The PDK used here is ASAP7 with modified .lib files: the timing, capacitance and power values were changed, while the .lef, .gds and wire RC files are unchanged. All results below are for the modified .lib, and differ from what the original PDK gives.

--- src/rtl/digital_clock_top.sv ---
// 24-hour BCD clock with time preset, HH:MM alarm and an 8-digit multiplexed 7-segment scan.
// Optional ALARM_BLINK_EN: the alarm output toggles on each second tick during the matching minute.
module digital_clock_top #(
    parameter int CLK_FREQ = 50_000_000,
    parameter int SCAN_DIV = 50_000
) (
    input  logic       clk,
    input  logic       rst_n,
    input  logic       set_time_finish,
    input  logic [3:0] set_sec_ge,
    input  logic [2:0] set_sec_shi,
    input  logic [3:0] set_min_ge,
    input  logic [2:0] set_min_shi,
    input  logic [3:0] set_hour_ge,
    input  logic [1:0] set_hour_shi,
    input  logic       clock_en,
    input  logic [3:0] clock_min_ge,
    input  logic [2:0] clock_min_shi,
    input  logic [3:0] clock_hour_ge,
    input  logic [1:0] clock_hour_shi,
    output logic       clock_out,
    output logic [3:0] sec_ge_r,
    output logic [2:0] sec_shi_r,
    output logic [3:0] min_ge_r,
    output logic [2:0] min_shi_r,
    output logic [3:0] hour_ge_r,
    output logic [1:0] hour_shi_r,
    output logic [7:0] data_out,
    output logic [7:0] select
);

    localparam int PW = (CLK_FREQ > 1) ? $clog2(CLK_FREQ) : 1;
    localparam int SW = (SCAN_DIV > 1) ? $clog2(SCAN_DIV) : 1;
    localparam logic [PW-1:0] PRESC_LAST = PW'(CLK_FREQ - 1);
    localparam logic [SW-1:0] SCAN_LAST  = SW'(SCAN_DIV - 1);

    logic [PW-1:0] presc_cnt;
    logic          tick;

    assign tick = (presc_cnt == PRESC_LAST);

    always_ff @(posedge clk) begin
        if (rst_n) begin
            presc_cnt <= '0;
        end else if (set_time_finish || tick) begin
            presc_cnt <= '0;
        end else begin
            presc_cnt <= presc_cnt + PW'(1);
        end
    end

    logic set_valid;
    logic sec_ge_max, sec_max, min_ge_max, min_max, hour_max;

    assign set_valid = (set_sec_ge <= 4'd9) && (set_sec_shi <= 3'd5) &&
                       (set_min_ge <= 4'd9) && (set_min_shi <= 3'd5) &&
                       (set_hour_ge <= 4'd9) && (set_hour_shi <= 2'd2) &&
                       !((set_hour_shi == 2'd2) && (set_hour_ge > 4'd3));

    assign sec_ge_max = (sec_ge_r == 4'd9);
    assign sec_max    = sec_ge_max && (sec_shi_r == 3'd5);
    assign min_ge_max = (min_ge_r == 4'd9);
    assign min_max    = min_ge_max && (min_shi_r == 3'd5);
    assign hour_max   = (hour_shi_r == 2'd2) && (hour_ge_r == 4'd3);

    // An out-of-range preset is dropped as a whole so the time never holds a non-BCD value.
    always_ff @(posedge clk) begin
        if (rst_n) begin
            sec_ge_r   <= '0;
            sec_shi_r  <= '0;
            min_ge_r   <= '0;
            min_shi_r  <= '0;
            hour_ge_r  <= '0;
            hour_shi_r <= '0;
        end else if (set_time_finish) begin
            if (set_valid) begin
                sec_ge_r   <= set_sec_ge;
                sec_shi_r  <= set_sec_shi;
                min_ge_r   <= set_min_ge;
                min_shi_r  <= set_min_shi;
                hour_ge_r  <= set_hour_ge;
                hour_shi_r <= set_hour_shi;
            end
        end else if (tick) begin
            sec_ge_r <= sec_ge_max ? 4'd0 : sec_ge_r + 4'd1;
            if (sec_ge_max) begin
                sec_shi_r <= (sec_shi_r == 3'd5) ? 3'd0 : sec_shi_r + 3'd1;
            end
            if (sec_max) begin
                min_ge_r <= min_ge_max ? 4'd0 : min_ge_r + 4'd1;
            end
            if (sec_max && min_ge_max) begin
                min_shi_r <= (min_shi_r == 3'd5) ? 3'd0 : min_shi_r + 3'd1;
            end
            if (sec_max && min_max) begin
                if (hour_max) begin
                    hour_ge_r  <= 4'd0;
                    hour_shi_r <= 2'd0;
                end else if (hour_ge_r == 4'd9) begin
                    hour_ge_r  <= 4'd0;
                    hour_shi_r <= hour_shi_r + 2'd1;
                end else begin
                    hour_ge_r <= hour_ge_r + 4'd1;
                end
            end
        end
    end

    logic alarm_hit;

    assign alarm_hit = clock_en &&
                       (hour_shi_r == clock_hour_shi) && (hour_ge_r == clock_hour_ge) &&
                       (min_shi_r == clock_min_shi) && (min_ge_r == clock_min_ge);

`ifdef ALARM_BLINK_EN
    logic alarm_hit_d;

    always_ff @(posedge clk) begin
        if (rst_n) begin
            clock_out   <= 1'b0;
            alarm_hit_d <= 1'b0;
        end else begin
            alarm_hit_d <= alarm_hit;
            if (!alarm_hit) begin
                clock_out <= 1'b0;
            end else if (!alarm_hit_d) begin
                clock_out <= 1'b1;
            end else if (tick) begin
                clock_out <= ~clock_out;
            end
        end
    end
`else
    always_ff @(posedge clk) begin
        if (rst_n) begin
            clock_out <= 1'b0;
        end else begin
            clock_out <= alarm_hit;
        end
    end
`endif

    logic [SW-1:0] scan_cnt;
    logic [2:0]    digit_idx;

    always_ff @(posedge clk) begin
        if (rst_n) begin
            scan_cnt  <= '0;
            digit_idx <= '0;
        end else if (scan_cnt == SCAN_LAST) begin
            scan_cnt  <= '0;
            digit_idx <= digit_idx + 3'd1;
        end else begin
            scan_cnt <= scan_cnt + SW'(1);
        end
    end

    function automatic logic [7:0] seg_code(input logic [3:0] val);
        case (val)
            4'd0:    seg_code = 8'hC0;
            4'd1:    seg_code = 8'hF9;
            4'd2:    seg_code = 8'hA4;
            4'd3:    seg_code = 8'hB0;
            4'd4:    seg_code = 8'h99;
            4'd5:    seg_code = 8'h92;
            4'd6:    seg_code = 8'h82;
            4'd7:    seg_code = 8'hF8;
            4'd8:    seg_code = 8'h80;
            4'd9:    seg_code = 8'h90;
            default: seg_code = 8'hFF;
        endcase
    endfunction

    logic [3:0] digit_val;
    logic       digit_dash;

    always_comb begin
        digit_val  = 4'd0;
        digit_dash = 1'b0;
        case (digit_idx)
            3'd0:    digit_val  = sec_ge_r;
            3'd1:    digit_val  = {1'b0, sec_shi_r};
            3'd2:    digit_dash = 1'b1;
            3'd3:    digit_val  = min_ge_r;
            3'd4:    digit_val  = {1'b0, min_shi_r};
            3'd5:    digit_dash = 1'b1;
            3'd6:    digit_val  = hour_ge_r;
            default: digit_val  = {2'b00, hour_shi_r};
        endcase
    end

    // Select and pattern share one register stage so they always switch on the same edge.
    always_ff @(posedge clk) begin
        if (rst_n) begin
            select   <= 8'hFF;
            data_out <= 8'hFF;
        end else begin
            select   <= ~(8'h01 << digit_idx);
            data_out <= digit_dash ? 8'hBF : seg_code(digit_val);
        end
    end

endmodule

--- config.mk ---
export PLATFORM = asap7
export DESIGN_NAME = digital_clock_top
export DESIGN_NICKNAME = d
export VERILOG_FILES = /design/src/rtl/digital_clock_top.sv
export SDC_FILE = /design/constraint.sdc
export NUM_CORES = 1
export LEC_CHECK = 0
export CAP_MARGIN = 25
export CORE_MARGIN = 2
export CORE_UTILIZATION = 65
export CORNER = TC
export DETAILED_ROUTE_END_ITERATION = 6
export DONT_BUFFER_PORTS = 1
export PLACE_DENSITY_LB_ADDON = 0.2
export SYNTH_ARGS = -nofsm -noshare
export SYNTH_HDL_FRONTEND = slang
export SYNTH_SLANG_ARGS = --single-unit
export TC_NLDM_LIB_FILES = /design/modified/asap7sc7p5t_AO_RVT_TT_nldm_211120.lib /design/modified/asap7sc7p5t_INVBUF_RVT_TT_nldm_220122.lib /design/modified/asap7sc7p5t_OA_RVT_TT_nldm_211120.lib /design/modified/asap7sc7p5t_SIMPLE_RVT_TT_nldm_211120.lib /design/modified/asap7sc7p5t_SEQ_RVT_TT_nldm_220123.lib
--- constraint.sdc ---
# times in ps, capacitances in fF
create_clock -name clk -period 480 [get_ports clk]
set_input_delay 24 -clock clk [delete_from_list [all_inputs] [get_ports clk]]
set_output_delay 24 -clock clk [all_outputs]
set_load 1 [all_outputs]
--- asap7_excerpts/config.mk ---
# Excerpt of asap7/config.mk
# The design's config.mk overrides what is set with ?=.
export DONT_USE_CELLS          = *x1p*_ASAP7* *xp*_ASAP7*
export DONT_USE_CELLS          += SDF* ICG*
export IO_PLACER_H             ?= M4
export IO_PLACER_V             ?= M5
export PLACE_DENSITY ?= 0.60
export MIN_ROUTING_LAYER       ?= M2
export MIN_CLK_ROUTING_LAYER   ?= M4
export MAX_ROUTING_LAYER       ?= M7
--- asap7_excerpts/tech.lef ---
# Excerpt of asap7/lef/asap7_tech_1x_201209.lef
LAYER M1
  TYPE ROUTING ;
  DIRECTION VERTICAL ;
  PITCH 0.036 ;
  WIDTH 0.018 ;
END M1
LAYER M2
  TYPE ROUTING ;
  DIRECTION HORIZONTAL ;
  WIDTH 0.018 ;
  PITCH 0.045 0.036 ;
END M2
LAYER M3
  TYPE ROUTING ;
  DIRECTION VERTICAL ;
  PITCH 0.036 ;
  WIDTH 0.018 ;
END M3
LAYER M4
  TYPE ROUTING ;
  DIRECTION HORIZONTAL ;
  PITCH 0.048 ;
  WIDTH 0.024 ;
END M4
LAYER M5
  TYPE ROUTING ;
  DIRECTION VERTICAL ;
  PITCH 0.048 ;
  WIDTH 0.024 ;
END M5
LAYER M6
  TYPE ROUTING ;
  DIRECTION HORIZONTAL ;
  PITCH 0.064 ;
  WIDTH 0.032 ;
END M6
LAYER M7
  TYPE ROUTING ;
  DIRECTION VERTICAL ;
  PITCH 0.064 ;
  WIDTH 0.032 ;
  TYPE ROUTING ;
  DIRECTION VERTICAL ;
END M7
# Excerpt of asap7/lef/asap7sc7p5t_28_R_1x_220121a.lef
SITE asap7sc7p5t
  CLASS CORE ;
  SIZE 0.054 BY 0.270 ;
END asap7sc7p5t
--- asap7_excerpts/setRC.tcl ---
# Excerpt of asap7/setRC.tcl
# kohm/um and fF/um, for estimates until the routed wires are extracted.
set_layer_rc -layer M2 -resistance 4.62311E-02 -capacitance 1.84542E-01
set_layer_rc -layer M3 -resistance 3.63251E-02 -capacitance 1.53955E-01
set_layer_rc -layer M4 -resistance 2.03083E-02 -capacitance 1.89434E-01
set_layer_rc -layer M5 -resistance 1.93005E-02 -capacitance 1.71593E-01
set_layer_rc -layer M6 -resistance 1.18619E-02 -capacitance 1.76146E-01
set_layer_rc -layer M7 -resistance 1.25311E-02 -capacitance 1.47030E-01
set_wire_rc -signal -resistance 3.23151E-02 -capacitance 1.73323E-01
set_wire_rc -clock -resistance 5.13971E-02 -capacitance 1.44549E-01
--- asap7_excerpts/modified/cells.lib ---
/* modified .lib (not the original values) */
/* Excerpt of the modified library that the flow read. It holds, for a selection of cell families,
   the type with the most instances after synthesis of the first run. Some cells of the worst setup
   path after synthesis of the first run are included. Delay tables are given for some arcs of that
   path, cut to the rows and columns near its slews and loads. Where several tables fit an arc's
   edges, the slowest sets its delay; tables that set no delay on this path are left out. The other
   tables are samples, cut to their first index points. All files have the units and conditions of
   the first. Other cells, attributes and tables are omitted. */
/* /design/modified/asap7sc7p5t_AO_RVT_TT_nldm_211120.lib (modified) */
library (asap7sc7p5t_AO_RVT_TT_nldm_211120) {
  delay_model : table_lookup;
  capacitive_load_unit (1,ff);
  leakage_power_unit : "1pW";
  time_unit : "1ps";
  voltage_unit : "1V";
  input_threshold_pct_fall : 50;
  input_threshold_pct_rise : 50;
  nom_voltage : 0.7;
  output_threshold_pct_fall : 50;
  output_threshold_pct_rise : 50;
  slew_lower_threshold_pct_fall : 10;
  slew_lower_threshold_pct_rise : 10;
  slew_upper_threshold_pct_fall : 90;
  slew_upper_threshold_pct_rise : 90;
  lu_table_template (delay_template_7x7_x1) {
    variable_1 : input_net_transition;
    variable_2 : total_output_net_capacitance;
  }
  cell (AO21x1_ASAP7_75t_R) {
    area : 0.08748;
    leakage_power () {
      value : 258.439;
    }
    pin (Y) {
      direction : output;
      function : "(A1 * A2) + (B)";
      timing () {
        related_pin : "A1";
        timing_sense : positive_unate;
        timing_type : combinational;
        cell_rise (delay_template_7x7_x1) {
          index_1 ("5, 10, 20");
          index_2 ("0.72, 1.44, 2.88");
          values ( \
            "8.91911, 10.6697, 13.8507", \
            "9.51175, 11.2615, 14.4396", \
            "10.6004, 12.352, 15.5365" \
          );
        }
      }
    }
    pin (A1) {
      direction : input;
      capacitance : 0.67279;
    }
    pin (A2) {
      direction : input;
      capacitance : 0.689724;
    }
    pin (B) {
      direction : input;
      capacitance : 0.690592;
    }
  }
}
/* /design/modified/asap7sc7p5t_INVBUF_RVT_TT_nldm_220122.lib (modified) */
library (asap7sc7p5t_INVBUF_RVT_TT_nldm_211120) {
  lu_table_template (delay_template_7x7_x1) {
    variable_1 : input_net_transition;
    variable_2 : total_output_net_capacitance;
  }
  cell (BUFx2_ASAP7_75t_R) {
    area : 0.0729;
    leakage_power () {
      value : 229.196;
    }
    pin (Y) {
      direction : output;
      function : "A";
      timing () {
        related_pin : "A";
        timing_sense : positive_unate;
        timing_type : combinational;
        cell_rise (delay_template_7x7_x1) {
          index_1 ("5, 10");
          index_2 ("1.44, 2.88, 5.76");
          values ( \
            "11.4832, 13.7314, 17.7828", \
            "12.6886, 14.8896, 19.0152" \
          );
        }
      }
    }
    pin (A) {
      direction : input;
      capacitance : 0.566336;
    }
  }
  cell (INVx1_ASAP7_75t_R) {
    area : 0.04374;
    leakage_power () {
      value : 113.573;
    }
    pin (Y) {
      direction : output;
      function : "!A";
      timing () {
        related_pin : "A";
        timing_sense : negative_unate;
        timing_type : combinational;
        cell_rise (delay_template_7x7_x1) {
          index_1 ("5, 10, 20");
          index_2 ("0.72, 1.44, 2.88");
          values ( \
            "4.42058, 6.2984, 9.96832", \
            "5.56759, 7.43418, 11.0803", \
            "7.41965, 9.7719, 13.5453" \
          );
        }
      }
    }
    pin (A) {
      direction : input;
      capacitance : 0.607529;
    }
  }
}
/* /design/modified/asap7sc7p5t_OA_RVT_TT_nldm_211120.lib (modified) */
library (asap7sc7p5t_OA_RVT_TT_nldm_211120) {
  lu_table_template (delay_template_7x7_x1) {
    variable_1 : input_net_transition;
    variable_2 : total_output_net_capacitance;
  }
  cell (OA211x2_ASAP7_75t_R) {
    area : 0.11664;
    leakage_power () {
      value : 359.672;
    }
    pin (Y) {
      direction : output;
      function : "(A1 * B * C) + (A2 * B * C)";
      timing () {
        related_pin : "A1";
        timing_sense : positive_unate;
        timing_type : combinational;
        cell_rise (delay_template_7x7_x1) {
          index_1 ("5, 10, 20");
          index_2 ("1.44, 2.88");
          values ( \
            "23.1838, 26.8734", \
            "24.4255, 28.1197", \
            "27.1531, 30.834" \
          );
        }
      }
    }
    pin (A1) {
      direction : input;
      capacitance : 0.536901;
    }
    pin (A2) {
      direction : input;
      capacitance : 0.568599;
    }
    pin (B) {
      direction : input;
      capacitance : 0.433193;
    }
    pin (C) {
      direction : input;
      capacitance : 0.444899;
    }
  }
}
/* /design/modified/asap7sc7p5t_SIMPLE_RVT_TT_nldm_211120.lib (modified) */
library (asap7sc7p5t_SIMPLE_RVT_TT_nldm_211120) {
  lu_table_template (delay_template_7x7_x1) {
    variable_1 : input_net_transition;
    variable_2 : total_output_net_capacitance;
  }
  power_lut_template (power_template_7x7_x1) {
    variable_1 : input_transition_time;
    variable_2 : total_output_net_capacitance;
  }
  cell (AND2x2_ASAP7_75t_R) {
    area : 0.08748;
    pin (Y) {
      direction : output;
      function : "(A * B)";
      timing () {
        related_pin : "B";
        timing_sense : positive_unate;
        timing_type : combinational;
        cell_rise (delay_template_7x7_x1) {
          index_1 ("5, 10");
          index_2 ("1.44, 2.88, 5.76");
          values ( \
            "11.4386, 13.5698, 17.2826", \
            "12.4148, 14.542, 18.2416" \
          );
        }
      }
    }
    pin (A) {
      direction : input;
      capacitance : 0.536492;
    }
    pin (B) {
      direction : input;
      capacitance : 0.584217;
    }
  }
  cell (AND3x1_ASAP7_75t_R) {
    area : 0.08748;
    leakage_power () {
      value : 145.094;
    }
    pin (Y) {
      direction : output;
      function : "(A * B * C)";
      internal_power () {
        related_pin : "C";
        rise_power (power_template_7x7_x1) {
          index_1 ("5, 10");
          index_2 ("0.72, 1.44");
          values ( \
            "0.0740353, 0.0772649", \
            "0.0716008, 0.0746823" \
          );
        }
      }
    }
    pin (A) {
      direction : input;
      capacitance : 0.654628;
    }
    pin (B) {
      direction : input;
      capacitance : 0.613847;
    }
    pin (C) {
      direction : input;
      capacitance : 0.613042;
    }
  }
  cell (NAND2x1_ASAP7_75t_R) {
    area : 0.08748;
    leakage_power () {
      value : 142.327;
    }
    pin (Y) {
      direction : output;
      function : "(!A) + (!B)";
      timing () {
        related_pin : "A";
        timing_sense : negative_unate;
        timing_type : combinational;
        cell_rise (delay_template_7x7_x1) {
          index_1 ("5, 10, 20");
          index_2 ("0.72, 1.44");
          values ( \
            "7.1602, 9.2055", \
            "8.34382, 10.4563", \
            "10.868, 12.9406" \
          );
        }
      }
      internal_power () {
        related_pin : "B";
        rise_power (power_template_7x7_x1) {
          index_1 ("5, 10");
          index_2 ("0.72, 1.44");
          values ( \
            "0.153177, 0.15927", \
            "0.147151, 0.151925" \
          );
        }
      }
    }
    pin (A) {
      direction : input;
      capacitance : 1.28724;
    }
    pin (B) {
      direction : input;
      capacitance : 1.28743;
    }
  }
  cell (NOR2x1_ASAP7_75t_R) {
    area : 0.08748;
    leakage_power () {
      value : 178.076;
    }
    pin (Y) {
      direction : output;
      function : "(!A * !B)";
      timing () {
        related_pin : "A";
        timing_sense : negative_unate;
        timing_type : combinational;
        cell_rise (delay_template_7x7_x1) {
          index_1 ("5, 10");
          index_2 ("0.72, 1.44, 2.88");
          values ( \
            "6.36236, 8.28569, 12.0747", \
            "7.39311, 9.33163, 13.1403" \
          );
        }
      }
    }
    pin (A) {
      direction : input;
      capacitance : 1.22166;
    }
    pin (B) {
      direction : input;
      capacitance : 1.24096;
    }
  }
  cell (OR3x1_ASAP7_75t_R) {
    area : 0.08748;
    leakage_power () {
      value : 226.221;
    }
    pin (Y) {
      direction : output;
      function : "(A) + (B) + (C)";
    }
    pin (A) {
      direction : input;
      capacitance : 0.774877;
    }
    pin (B) {
      direction : input;
      capacitance : 0.724511;
    }
    pin (C) {
      direction : input;
      capacitance : 0.724886;
    }
  }
  cell (OR4x1_ASAP7_75t_R) {
    area : 0.10206;
    pin (Y) {
      direction : output;
      function : "(A) + (B) + (C) + (D)";
      timing () {
        related_pin : "C";
        timing_sense : positive_unate;
        timing_type : combinational;
        cell_fall (delay_template_7x7_x1) {
          index_1 ("20, 40");
          index_2 ("2.88, 5.76");
          values ( \
            "37.7861, 46.1804", \
            "40.7003, 49.0778" \
          );
        }
      }
      timing () {
        related_pin : "D";
        timing_sense : positive_unate;
        timing_type : combinational;
        cell_fall (delay_template_7x7_x1) {
          index_1 ("20, 40");
          index_2 ("0.72, 1.44, 2.88, 5.76");
          values ( \
            "30.0572, 33.1574, 38.1712, 46.5657", \
            "32.6505, 35.7416, 40.7301, 49.1219" \
          );
        }
      }
    }
    pin (A) {
      direction : input;
      capacitance : 0.780989;
    }
    pin (B) {
      direction : input;
      capacitance : 0.72293;
    }
    pin (C) {
      direction : input;
      capacitance : 0.717588;
    }
    pin (D) {
      direction : input;
      capacitance : 0.743074;
    }
  }
  cell (OR5x1_ASAP7_75t_R) {
    area : 0.11664;
    pin (Y) {
      direction : output;
      function : "(A) + (B) + (C) + (D) + (E)";
      timing () {
        related_pin : "B";
        timing_sense : positive_unate;
        timing_type : combinational;
        cell_fall (delay_template_7x7_x1) {
          index_1 ("10, 20, 40, 80");
          index_2 ("2.88, 5.76");
          values ( \
            "40.3777, 49.4085", \
            "41.9998, 51.0223", \
            "45.2827, 54.3012", \
            "51.5127, 60.6985" \
          );
        }
      }
    }
    pin (A) {
      direction : input;
      capacitance : 0.676826;
    }
    pin (B) {
      direction : input;
      capacitance : 0.615264;
    }
    pin (C) {
      direction : input;
      capacitance : 0.613088;
    }
    pin (D) {
      direction : input;
      capacitance : 0.613913;
    }
    pin (E) {
      direction : input;
      capacitance : 0.662787;
    }
  }
  cell (TIEHIx1_ASAP7_75t_R) {
    area : 0.04374;
    leakage_power () {
      value : 2.04302;
    }
    pin (H) {
      direction : output;
      function : "1";
    }
  }
  cell (XOR2x2_ASAP7_75t_R) {
    area : 0.16038;
    leakage_power () {
      value : 392.444;
    }
    pin (Y) {
      direction : output;
      function : "(A * !B) + (!A * B)";
      timing () {
        related_pin : "B";
        timing_sense : negative_unate;
        timing_type : combinational;
        when : "A";
        cell_rise (delay_template_7x7_x1) {
          index_1 ("10, 20");
          index_2 ("1.44, 2.88, 5.76");
          values ( \
            "23.9924, 26.6458, 31.1888", \
            "26.4176, 29.0706, 33.6271" \
          );
        }
      }
    }
    pin (A) {
      direction : input;
      capacitance : 1.11421;
    }
    pin (B) {
      direction : input;
      capacitance : 1.17616;
    }
  }
}
/* /design/modified/asap7sc7p5t_SEQ_RVT_TT_nldm_220123.lib (modified) */
library (asap7sc7p5t_SEQ_RVT_TT_nldm_220123) {
  lu_table_template (delay_template_7x7) {
    variable_1 : input_net_transition;
    variable_2 : total_output_net_capacitance;
  }
  power_lut_template (passive_power_template_7x1) {
    variable_1 : input_transition_time;
  }
  cell (DFFHQNx1_ASAP7_75t_R) {
    area : 0.2916;
    leakage_power () {
      value : 528.395;
    }
    pin (QN) {
      direction : output;
      function : "IQN";
      timing () {
        related_pin : "CLK";
        timing_sense : non_unate;
        timing_type : rising_edge;
        cell_fall (delay_template_7x7) {
          index_1 ("5, 10");
          index_2 ("1.44, 2.88, 5.76");
          values ( \
            "31.39, 36.5458, 44.2501", \
            "32.4672, 37.6235, 45.3281" \
          );
        }
      }
    }
    pin (CLK) {
      direction : input;
      capacitance : 0.636146;
      internal_power () {
        when : "(!D * !QN)";
        fall_power (passive_power_template_7x1) {
          index_1 ("5, 10");
          values ( \
            "0.70582, 0.701598" \
          );
        }
      }
    }
    pin (D) {
      direction : input;
      capacitance : 0.748821;
    }
    ff (IQN,IQNN) {
      clocked_on : "CLK";
      next_state : "!D";
    }
  }
}
The following results are with the modified .lib, not the original.
**After elaboration in Yosys (flattened, before gate mapping)**

Memory sizes are Yosys's and may differ from the RTL's.
Cells that the tools add are included.

- Word-level logic and storage cells: 122
- Memories: 1
- Bits of input ports: 37
- Flip-flop bits (word level): 82
- ROM bits: 112
- Output and inout port bits: 37

- Mux-type cells: 34
- Bitwise operators: 1
- $add $sub $neg: 9
- Reduce and logical (&&, ||, !) cells: 35
- Equality and inequality tests: 21
- Order comparisons: 7
- Shift operators: 1

Memories:

| memory | depth | bits a word | rd ports | clocked after Yosys merged registers in | write ports | RTL line | source |
|---|---|---|---|---|---|---|---|
| (name not given) | 16 | 7 | 1 | 0 | 0 | 159 | `case (val)` |

Operators by type and width:

| operator | number |
|---|---|
| 4-bit two-way mux | 15 |
| 3-bit two-way mux | 10 |
| 26-bit by 1-bit adder with 26-bit output, second input constant | 1 |
| 26-bit equality test, second input constant | 1 |
| 4-bit one-hot mux with 6 select lines | 1 |
| 16-bit by 1-bit adder with 16-bit output, second input constant | 1 |
| 16-bit equality test, second input constant | 1 |
| 1-bit logical AND | 16 |
| 3-bit equality test, second input constant | 5 |
| 4-bit by 1-bit adder with 4-bit output, second input constant | 3 |
| 4-bit equality test, second input constant | 3 |
| 4-bit less-or-equal comparator, second input constant | 3 |
| 2-bit two-way mux | 6 |
| 3-bit AND reduction | 4 |
| 2-bit nonzero test | 5 |
| 3-bit by 1-bit adder with 3-bit output, second input constant | 3 |
| 4-bit equality test | 2 |
| 8-bit NOT | 1 |
| 2-bit OR reduction | 4 |
| 1-bit by 3-bit left shift with 8-bit output, first input constant | 1 |
| 7-bit two-way mux | 1 |
| 3-bit by 2-bit equality test with 1-bit output, second input constant | 2 |
| 3-bit less-or-equal comparator, second input constant | 2 |
| 2-bit equality test, second input constant | 2 |
| 15 further kinds | 15 |

**Longest topological paths before layout**

Gate-level depths: netlist of the first run.

- Word-level depth: 9
- Gate-level depth with buffers: 10
- Gate-level depth less buffers: 7

**Least setup slack after synthesis of the first run**

No wires, ideal clock.

- Path type: register to register
- Start: register presc_cnt[1]
- End: register presc_cnt[25]
- Period minus slack after synthesis: 294.0 ps
- Stages on the path, launching flop included: 8
- Path slack: 186.0 ps
- Path buffers: 0
- Data required time: 472.7 ps
- Data arrival time: 286.7 ps
- Setup time: 7.3 ps
- Cells stage by stage: DFFHQNx1 > OR5x1 > OR5x1 > OR4x1 > OR4x1 > OR4x1 > XOR2x2 > AND2x2

- Cells in the longest elaborated chain, start to end: 3
- Elaborated cells between the ends (all ways): 4
- Classes of those cells: add/sub: 1; eq/ne: 1; reduce/logical: 2

Ends and longest elaborated chain:

| what | RTL line | source |
|---|---|---|
| start: declaration | 37 | `logic [PW-1:0] presc_cnt;` |
| start signal: assignment | 48 | `presc_cnt <= presc_cnt + PW'(1);` |
| parallel branches: the longest is 3 deep, another holds 26-bit by 1-bit adder with 26-bit output | n/a |  |

Parallel ways; which one is timed is not known.
A chain may end at the register's enable or synchronous reset.

**Worst setup path after layout of the first run**

- Start: register presc_cnt[0]
- End: register presc_cnt[25]

The elaborated chain is that of the path after synthesis.

**The excerpt's cells in the synthesized netlist of the first run**

Instances and area:

| cell | number | area of all instances (um2) |
|---|---|---|
| DFFHQNx1 | 81 | 23.620 |
| INVx1 | 61 | 2.668 |
| NAND2x1 | 39 | 3.412 |
| AND3x1 | 38 | 3.324 |
| AND2x2 | 36 | 3.149 |
| AO21x1 | 32 | 2.799 |
| BUFx2 | 32 | 2.333 |
| OR3x1 | 28 | 2.449 |
| OR4x1 | 22 | 2.245 |
| OA211x2 | 21 | 2.449 |
| XOR2x2 | 17 | 2.726 |
| NOR2x1 | 10 | 0.875 |
| OR5x1 | 8 | 0.933 |
| TIEHIx1 | 1 | 0.044 |
| types not in the excerpt (16) | 91 | 10.920 |
| total | 517 | 63.948 |

**Worst setup path after synthesis of the first run, arc by arc**

No wires, ideal clock.

- Path type: register to register
- Clock arrival at the launching flip-flop: 0.0 ps

Arcs:

| cell | pins | transitions | input slew (ps) | fanout | output load (fF) | cell delay (ps) | arrival at the output (ps) |
|---|---|---|---|---|---|---|---|
| DFFHQNx1 | CLK->QN | rise->fall | 0.0 | 4 | 3.55 | 37.3 | 37.3 |
| OR5x1 | B->Y | fall->fall | 24.3 | 5 | 3.96 | 46.1 | 83.4 |
| OR5x1 | D->Y | fall->fall | 29.3 | 5 | 4.01 | 50.1 | 133.5 |
| OR4x1 | C->Y | fall->fall | 29.5 | 4 | 3.31 | 40.4 | 173.9 |
| OR4x1 | D->Y | fall->fall | 24.0 | 5 | 4.28 | 42.8 | 216.7 |
| OR4x1 | D->Y | fall->fall | 28.7 | 2 | 1.77 | 35.4 | 252.1 |
| XOR2x2 | B->Y | fall->rise | 16.3 | 1 | 0.58 | 23.9 | 276.0 |
| AND2x2 | B->Y | rise->rise | 6.4 | 1 | 0.75 | 10.7 | 286.7 |

- Data arrival time: 286.7 ps
- Data required time: 472.7 ps
- Path slack: 186.0 ps

The following results are with the modified .lib, not the original.
==> results of run 1 <==
==> worst reg2reg max path: stages, from the launching register on <==
cell and delay, ps:
DFFHQNx1 46, OR5x1 46, OR5x1 52, OR4x1 42
OR4x1 45, OR4x1 37, XOR2x2 25, AND2x2 11
==> power groups by stage <==
stage / clock [uW] / sequential, uW / combinational (uW)
detailed placement: 0 / 263 / 29.5
global route: 139 / 252 / 35.5
floorplan: 0 / 261 / 31.5
CTS: 133 / 252 / 33.2
finish: 133 / 252 / 34.0
global placement: 0 / 263 / 29.2
==> layer usage <==
metal | wire [um] | track usage [%] | vias to the layer above | share of wire (%)
M1 | - | - | 1814 | -
M2 | 453 | 16.5 | 2455 | 35
M3 | 633 | 16.0 | 337 | 48
M4 | 171 | 3.21 | 63 | 13
M5 | 53 | 2.60 | 2 | 4.0
M6 | 0 | 0 | 0 | 0
M7 | 0 | 0 | - | 0
==> final cells by class <==
class | count | area, um^2
multi-input cells | 342 | 35.3
fillers | 493 | 28.3
clock inverters | 5 | 0.423
inverters | 61 | 2.67
flip-flops and latches | 81 | 23.6
tie cells | 1 | 0.0437
repair buffers | 25 | 1.82
well taps | 72 | 2.10
clock buffers | 11 | 1.24
==> repair_timing <==
item	4_1_cts	5_1_grt
setup buffers	0	0
hold buffers	19	6
endpoints found under the hold margin	32	6
==> layout by cell type (no fill, tap or decap), types with 6 or more instances in the layout <==
| cell type | instances |
|---|---|
| DFFHQNx1 | 81 |
| INVx1 | 62 |
| NAND2x1 | 39 |
| AND3x1 | 38 |
| AND2x2 | 36 |
| BUFx2 | 34 |
| AO21x1 | 32 |
| OR3x1 | 28 |
| OR4x1 | 22 |
| OA211x2 | 21 |
| OAI21x1 | 18 |
| XOR2x2 | 17 |
| OA21x2 | 13 |
| OR2x2 | 13 |
| AO221x1 | 12 |
| NOR2x1 | 10 |
| OR5x1 | 8 |
| AO32x1 | 7 |
| XNOR2x2 | 6 |
==> registers in the layout, summed over array words and instances, names as in the netlist, 2 cells and up <==
signal and count:
data_out 7, digit_idx 3, hour_ge_r 4, hour_shi_r 2
min_ge_r 4, min_shi_r 3, presc_cnt 26, scan_cnt 16
sec_ge_r 4, sec_shi_r 3, select 8
==> cells by family after synthesis <==
kind of cell	count (synthesis)	synth area share (%)
xor gates and xnor gates	23	5.77
other	1	0.0684
AOI/OAI and AO/OA	118	20.8
DFF	81	36.9
and+or+nand+nor	201	28.6
buffers and inverters	93	7.82
==> worst paths after layout <==
kind                        from             to  slack [ps]  cells after the start
setup / recovery    presc_cnt[0]  presc_cnt[25]         169                      7
hold / removal    set_min_shi[0]   min_shi_r[0]           2                      2
setup reg to reg    presc_cnt[0]  presc_cnt[25]         169                      7
hold reg to reg     sec_shi_r[0]   sec_shi_r[0]          40                      1
==> stage by stage <==
step	setup slack, ps	utilization [%]	std cells
after floorplan	186	-	517
after global placement	178	66.7	557
after detailed placement	173	66.7	557
after CTS	169	69.9	592
after global routing	163	70.3	598
final	169	70.3	598
==> results.toml, run 1 <==
[place]
placed_cell_area_um2 = 63.7
place.gp.congestion = 0.569
portBuffers = 0
hpwl_um = 929

[detailed_routing]
drtPass1Iterations = 4
via_per_inst = 7.81
ant_nets = 0
drt_iter0_markers = 154
drc = 0
finalWirelength_um = 1310
wl_per_cell_um = 2.19
dr_total_vias = 4671

[power_and_ir_drop]
p_clk_share_pct = 31.7
p_total_uw = 419
p_int_uw = 309
power_leakage_uw = 0.123
peakVddDrop_uv = 2030
sequentialPowerShare_pct = 60.1
p_switching_uw = 109
p_per_area_nw_per_um2 = 6230
power_frac_comb_pct = 8.1
swShare_pct = 26.1

[synth]
synth_commonest_cells = "DFFHQNx1 (81), INVx1 (61), NAND2x1 (39)"
ys_seq_area_share_pct = 36.9
synth_top_flop_cell = "DFFHQNx1"
yosysMostFrequentCell = "DFFHQNx1"
yosysWarnings = 1
syn-instance-count = 517
synthTopCellsByArea = "DFFHQNx1 (37%), NAND2x1 (5.3%), AND3x1 (5.2%)"
synthesis.area_um2 = 63.9
synth-seq-cells = 81
synth_top_cell_by_area = "DFFHQNx1"
synth_area_per_cell_um2 = 0.124
synthArstFlopShare_pct = 0
ys_types = 30
synth_top_cell_area_share_pct = 36.9
synth_nets = 554

[setup_path]
crit_family = "simple AND/OR/NAND/NOR gates"
required_ps = 519
crit_type = "flop to flop"
slowest_stage = "OR5x1"
cp_num_buf_inv = 0
crit_fanout = 5
arrival_ps = 350
path_cells = "OR5x1 > OR5x1 > OR4x1 > OR4x1 > OR4x1 > XOR2x2 > AND2x2"
slowest_delay_ps = 52
worst_setup_path_start_kind = "flop"
cpMostUsedCell = "OR4x1"
end_kind = "flop"

[grt]
overflow = 0
grt_max_degree = 29
grt.total_usage_pct = 7.88
grt_pass1_vias = 4132
grt_pass1_wl_um = 2020

[sta]
fin_crit_sh_pct = 64.7
max-slew-margin-rel_pct = 60.5
finalClockSkew_ps = 6.14
fmax_mhz = 3220
rsz0062_at_grt = "false"
finalHoldViolCount = 0
timing.hold.ws_ps = 2.33
setup_viol = 0
drv_slew = 0
worst_pin_slew_ps = 126
setup_tns_ps = 0
min_period_ps = 311

[die]
rows = 36
fp.dieArea_um2 = 194
start_util_pct = 66.9
ios = 74
core_area_um2 = 95.5
die_h_um = 13.9
fp.dieW_um = 13.9

[clocking]
worstSkewPairLatency_ps = 48
htreeDepth = 3
ctsResizeCount = 0
cts-root-buf = "BUFx2"
clock_sinks = 81
clk_pin_slew_worst_paths_ps = 32
cts_tree = "done"
cts_made_buffers = 9
clk_path_buf_depth = 2

[finish]
drive_above_1_share_pct = 28.7
diodes = 0
area_growth_pct = 5.08
fin_nets = 558
design_area_um2 = 67.2

[job]
maxCapViolCount = 0

[hold_path]
hp-class = "input port to flop"

[run_status]
status = "completed"
Power figures use the tool's default switching activity.
==> inputs of run 2 (changes only) <==
Settings changed: CORE_UTILIZATION 65 to 57.
Clock period 480 ps to 260 ps, I/O delays scaled along.
The following results are with the modified .lib, not the original.
==> run 2 against run 1 <==
First-iteration DRC count shrank 37%. Die area grew 9.9%. Clock power grew 67%. Sequential cell count is the same. Clock skew shrank 0.90 ps. Cell area grew 7.3%. Worst setup slack lost 170 ps. Clock-buffer cell count grew 2. Largest power group unchanged.
==> results.toml, run 2 (synthesized netlist as in run 1, its figures left out) <==
[clocking]
worstSkewPairLatency_ps = 46
clk_path_buf_depth = 2
htreeDepth = 3
cts_tree = "done"
cts_made_buffers = 9
clock_sinks = 81
cts-root-buf = "BUFx2"
clk_pin_slew_worst_paths_ps = 32
ctsResizeCount = 0

[finish]
drive_above_1_share_pct = 36.1
fin_nets = 616
design_area_um2 = 72.1
num-fill-cells = 562
most-common-layout-cells = "DFFHQNx1 (81), INVx1 (63), BUFx2 (60)"
multi_input_comb_area_um2 = 35.5
regArea_um2 = 23.6
area_growth_pct = 12.7
utilization_pct = 66.7
largest_reg_flops = 26
final_common_cell = "DFFHQNx1"
instances_no_fill = 660
diodes = 0
largestRegisters = "presc_cnt x26, scan_cnt x16, select x8"
regMostFlops = "presc_cnt"

[power_and_ir_drop]
power_leakage_uw = 0.138
p_per_area_nw_per_um2 = 10500
peakVddDrop_uv = 4240

[sta]
timing.hold.ws_ps = 3.76
worst_pin_slew_ps = 94.9
setup_viol = 0
finalHoldViolCount = 0
rsz0062_at_grt = "true"
finalClockSkew_ps = 5.23
setup_tns_ps = 0
fin_crit_sh_pct = 99.9
drv_slew = 0
max-slew-margin-rel_pct = 70.4
fmax_mhz = 3850
min_period_ps = 260

[setup_path]
path_cells = "OR5x1 > OR5x1 > OR4x1 > OR4x1 > OR4x1 > XOR2x2 > AND2x2"
crit_fanout = 3
slowest_stage = "OR5x1"
cpMostUsedCell = "OR4x1"
end_kind = "flop"
worst_setup_path_start_kind = "flop"
crit_type = "flop to flop"
arrival_ps = 298
required_ps = 298
slowest_delay_ps = 43

[die]
fp.dieArea_um2 = 213
rows = 38
die_h_um = 14.6
core_area_um2 = 108
start_util_pct = 59.2
ios = 74
fp.dieW_um = 14.6

[grt]
overflow = 0
grt_pass1_vias = 4562
grt_pass1_wl_um = 2190
grt_max_degree = 28
grt.total_usage_pct = 7.84

[detailed_routing]
via_per_inst = 7.53
ant_nets = 0
wl_per_cell_um = 2.16
drc = 0
drtPass1Iterations = 4
drt_iter0_markers = 97
dr_total_vias = 4973
finalWirelength_um = 1430

[place]
hpwl_um = 1000
portBuffers = 0
placed_cell_area_um2 = 66.5
placed_cells = 589
place.gp.congestion = 0.535

[run_status]
status = "completed"

[hold_path]
hp-class = "input port to flop"

[job]
maxCapViolCount = 0
run 2: final cells by class:
class	count	area share [%]
clock inverters	3	0.283
inverters	61	3.70
tie cells	1	0.0607
multi-input cells	342	49.2
flip-flops and latches	81	32.8
repair buffers	83	9.20
clock buffers	13	1.72
well taps	76	3.07
run 2: power breakdown:
group	leakage [uW]	switching [uW]	internal (uW)
registers	0.0409	4.92	458
clock network	0.00286	153	69.3
logic	0.0942	37.4	38.2
total	0.138	195	565
run 2: per-layer routing:
layer | share of wire, % | track usage [%] | vias up | wire length (um)
M3 | 50 | 16.5 | 337 | 710
M7 | 0 | 0 | - | 0
M2 | 33 | 15.7 | 2650 | 465
M1 | - | - | 1930 | -
M4 | 14 | 3.52 | 56 | 199
M5 | 3.6 | 2.35 | 0 | 52
M6 | 0 | 0 | 0 | 0
run 2: final timing paths:
path / end / slack [ps] / depth (start not counted) / from
max: presc_cnt[25] / 0.3 / 7 / presc_cnt[1]
min: min_shi_r[0] / 4 / 3 / set_min_shi[0]
max reg2reg: presc_cnt[25] / 0.3 / 7 / presc_cnt[1]
min reg2reg: sec_shi_r[0] / 41 / 1 / sec_shi_r[0]
run 2: what timing repair did:
item                                   CTS  global route
endpoints found under the hold margin   54             7
hold buffers                            43             8
setup endpoints to repair                0             7
setup buffers                            0             4
run 2: stage by stage:
stage | total power, uW | worst slack [ps]
2_1_floorplan | 541 | -32.8
5_1_grt | 777 | -2.79
6_report | 761 | 0.345
3_3_place_gp | 543 | 7.77
3_5_place_dp | 543 | 5.00
4_1_cts | 759 | 0.756
run 2: worst max-delay path, delay by kind of cell, from the launching register on:
kind,cells,cell delay (ps)
and+or+nand+nor,6,191
xor gates and xnor gates,1,24
DFF,1,37
==> inputs of run 3 (changes only) <==
==> constraint.sdc (replaced) <==
# times in ps, capacitances in fF
create_clock -name clk -period 260 [get_ports clk]
set_input_delay 13 -clock clk [delete_from_list [all_inputs] [get_ports clk]]
set_output_delay 13 -clock clk [all_outputs]
set_load 10 [all_outputs]
The following results are with the modified .lib, not the original.
==> run 3 against run 2 <==
The run now ends with negative setup slack unresolved. Sequential power hardly changed. Register-to-register slack worse by 2 ps. Critical path depth is 1 higher. Sequential cell count stayed put. Core utilization is 1.1 points higher. Die area stayed put. Fmax is 0.64% lower. Sequential share of layout area is 0.54 points lower. Highest routed layer unchanged.
==> results.toml, run 3 (synthesized netlist as in run 1, its figures left out) <==
[grt]
overflow = 0
grt_pass1_vias = 4461
grt_max_degree = 28
grt.total_usage_pct = 7.85
grt_pass1_wl_um = 2170

[place]
placed_cells = 608
portBuffers = 0
hpwl_um = 1030
placed_cell_area_um2 = 68.2
place.gp.congestion = 0.531

[finish]
multi_input_comb_area_um2 = 35.5
largest_reg_flops = 26
design_area_um2 = 73.3
regArea_um2 = 23.6
utilization_pct = 67.9
drive_above_1_share_pct = 37.6
largestRegisters = "presc_cnt x26, scan_cnt x16, select x8"
regMostFlops = "presc_cnt"
fin_nets = 630
final_common_cell = "DFFHQNx1"
diodes = 0
area_growth_pct = 14.6
instances_no_fill = 672
num-fill-cells = 552
most-common-layout-cells = "DFFHQNx1 (81), INVx1 (62), BUFx2 (59)"

[clocking]
cts_made_buffers = 9
clk_pin_slew_worst_paths_ps = 33
worstSkewPairLatency_ps = 46
clock_sinks = 81
cts_tree = "done"
ctsResizeCount = 0
htreeDepth = 3
cts-root-buf = "BUFx2"
clk_path_buf_depth = 2
cts_setup_buffers = 0

[setup_path]
worst_setup_path_start_kind = "flop"
crit_type = "flop to flop"
rrSetupSlack_ps = -1
startpoint = "presc_cnt[1]"
required_ps = 297
arrival_ps = 298
regToRegEndpoint = "presc_cnt[24]"
crit_fanout = 4
timing.rr.start = "presc_cnt[1]"
r2r_cells = 8
crit_path_end = "presc_cnt[24]"
end_kind = "flop"

[die]
fp.dieW_um = 14.6
core_area_um2 = 108
ios = 74
fp.dieArea_um2 = 213
die_h_um = 14.6
start_util_pct = 59.2
rows = 38

[detailed_routing]
drc = 0
drt_iter0_markers = 121
dr_total_vias = 5039
ant_nets = 0
wl_per_cell_um = 2.13
via_per_inst = 7.50
drtPass1Iterations = 4
finalWirelength_um = 1430

[sta]
drv_slew = 0
min_period_ps = 261
fin_crit_sh_pct = 101
finalHoldViolCount = 0
finalClockSkew_ps = 5.45
rsz0062_at_grt = "true"
setup_viol = 2
worst_pin_slew_ps = 95.5
max-slew-margin-rel_pct = 70.1
fmax_mhz = 3830
setup_slack_ps = -1.33

[power_and_ir_drop]
p_per_area_nw_per_um2 = 10700
power_leakage_uw = 0.143
peakVddDrop_uv = 5490

[run_status]
violations = "negative setup slack"
status = "complete, but fails checks"

[job]
maxCapViolCount = 0

[hold_path]
hp-class = "input port to flop"
## run 3: cell types whose count changed in the layout (fill, tap and decap cells not counted)
cell    before  now
BUFx2       60   59
BUFx24       0    1
BUFx3       30   46
BUFx6f       6    2
INVx1       63   62
INVx3        0    1
## run 3: worst min path at each step
| stage | startpoint | endpoint | slack, ps | cells after the start |
|---|---|---|---|---|
| final | set_sec_shi[0] | sec_shi_r[0] | 3 | 5 |
| after global routing | set_min_shi[0] | min_shi_r[0] | 0.06 | 3 |
| after CTS | set_sec_ge[2] | sec_ge_r[2] | 0.2 | 2 |
| after detailed placement | rst_n | data_out[6] | 18 | 1 |
| after global placement | rst_n | data_out[6] | 18 | 1 |
| after floorplan | set_sec_shi[0] | sec_shi_r[0] | 23 | 3 |
## run 3: final cells by class
| cell class | instances | area share, % |
|---|---|---|
| Tap cell | 76 | 3.02 |
| Timing Repair Buffer | 97 | 10.7 |
| Clock buffer | 11 | 1.69 |
| Tie cell | 1 | 0.0597 |
| Sequential cell | 81 | 32.2 |
| Multi-Input combinational cell | 342 | 48.4 |
| Inverter | 61 | 3.64 |
| Clock inverter | 3 | 0.318 |
## run 3: stage by stage
step                      setup slack, ps  TNS, ps  hold WS, ps  power, uW
after floorplan                     -32.8    -96.2         22.9        557
after global placement               6.91        0         17.7        561
after detailed placement             3.43        0         18.0        561
after CTS                           0.578        0        0.163        786
after global routing                -5.10    -9.24       0.0611        801
final                               -1.33    -1.46         3.11        786
## run 3: repair_timing
item / in CTS / in global routing
hold buffers: 43 / 7
endpoints found under the setup margin: 2 / 3
hold endpoints to repair: 57 / 7
pin swaps: 3 / 1
## run 3: worst max-delay path: stages (launching register included)
cell and delay, ps:
DFFHQNx1 37, OR5x1 44, OR5x1 41, OR4x1 34
OR4x1 29, BUFx3 16, OR3x1 26, NAND2x1 8
AND3x1 15
## run 3: layer usage
metal	wire, um	track usage, %	vias up	share of wire (%)
M3	702	16.3	343	49
M4	193	3.07	63	13
M1	-	-	1956	-
M7	0	0	-	0
M5	61	2.78	0	4.3
M6	0	0	0	0
M2	477	16.1	2677	33
## run 3: where the power goes
group | leakage [uW] | internal [uW] | switching [uW]
sequential | 0.0409 | 458 | 4.90
combinational | 0.0985 | 39.3 | 53.7
clock | 0.00315 | 77.4 | 153
total | 0.143 | 574 | 212
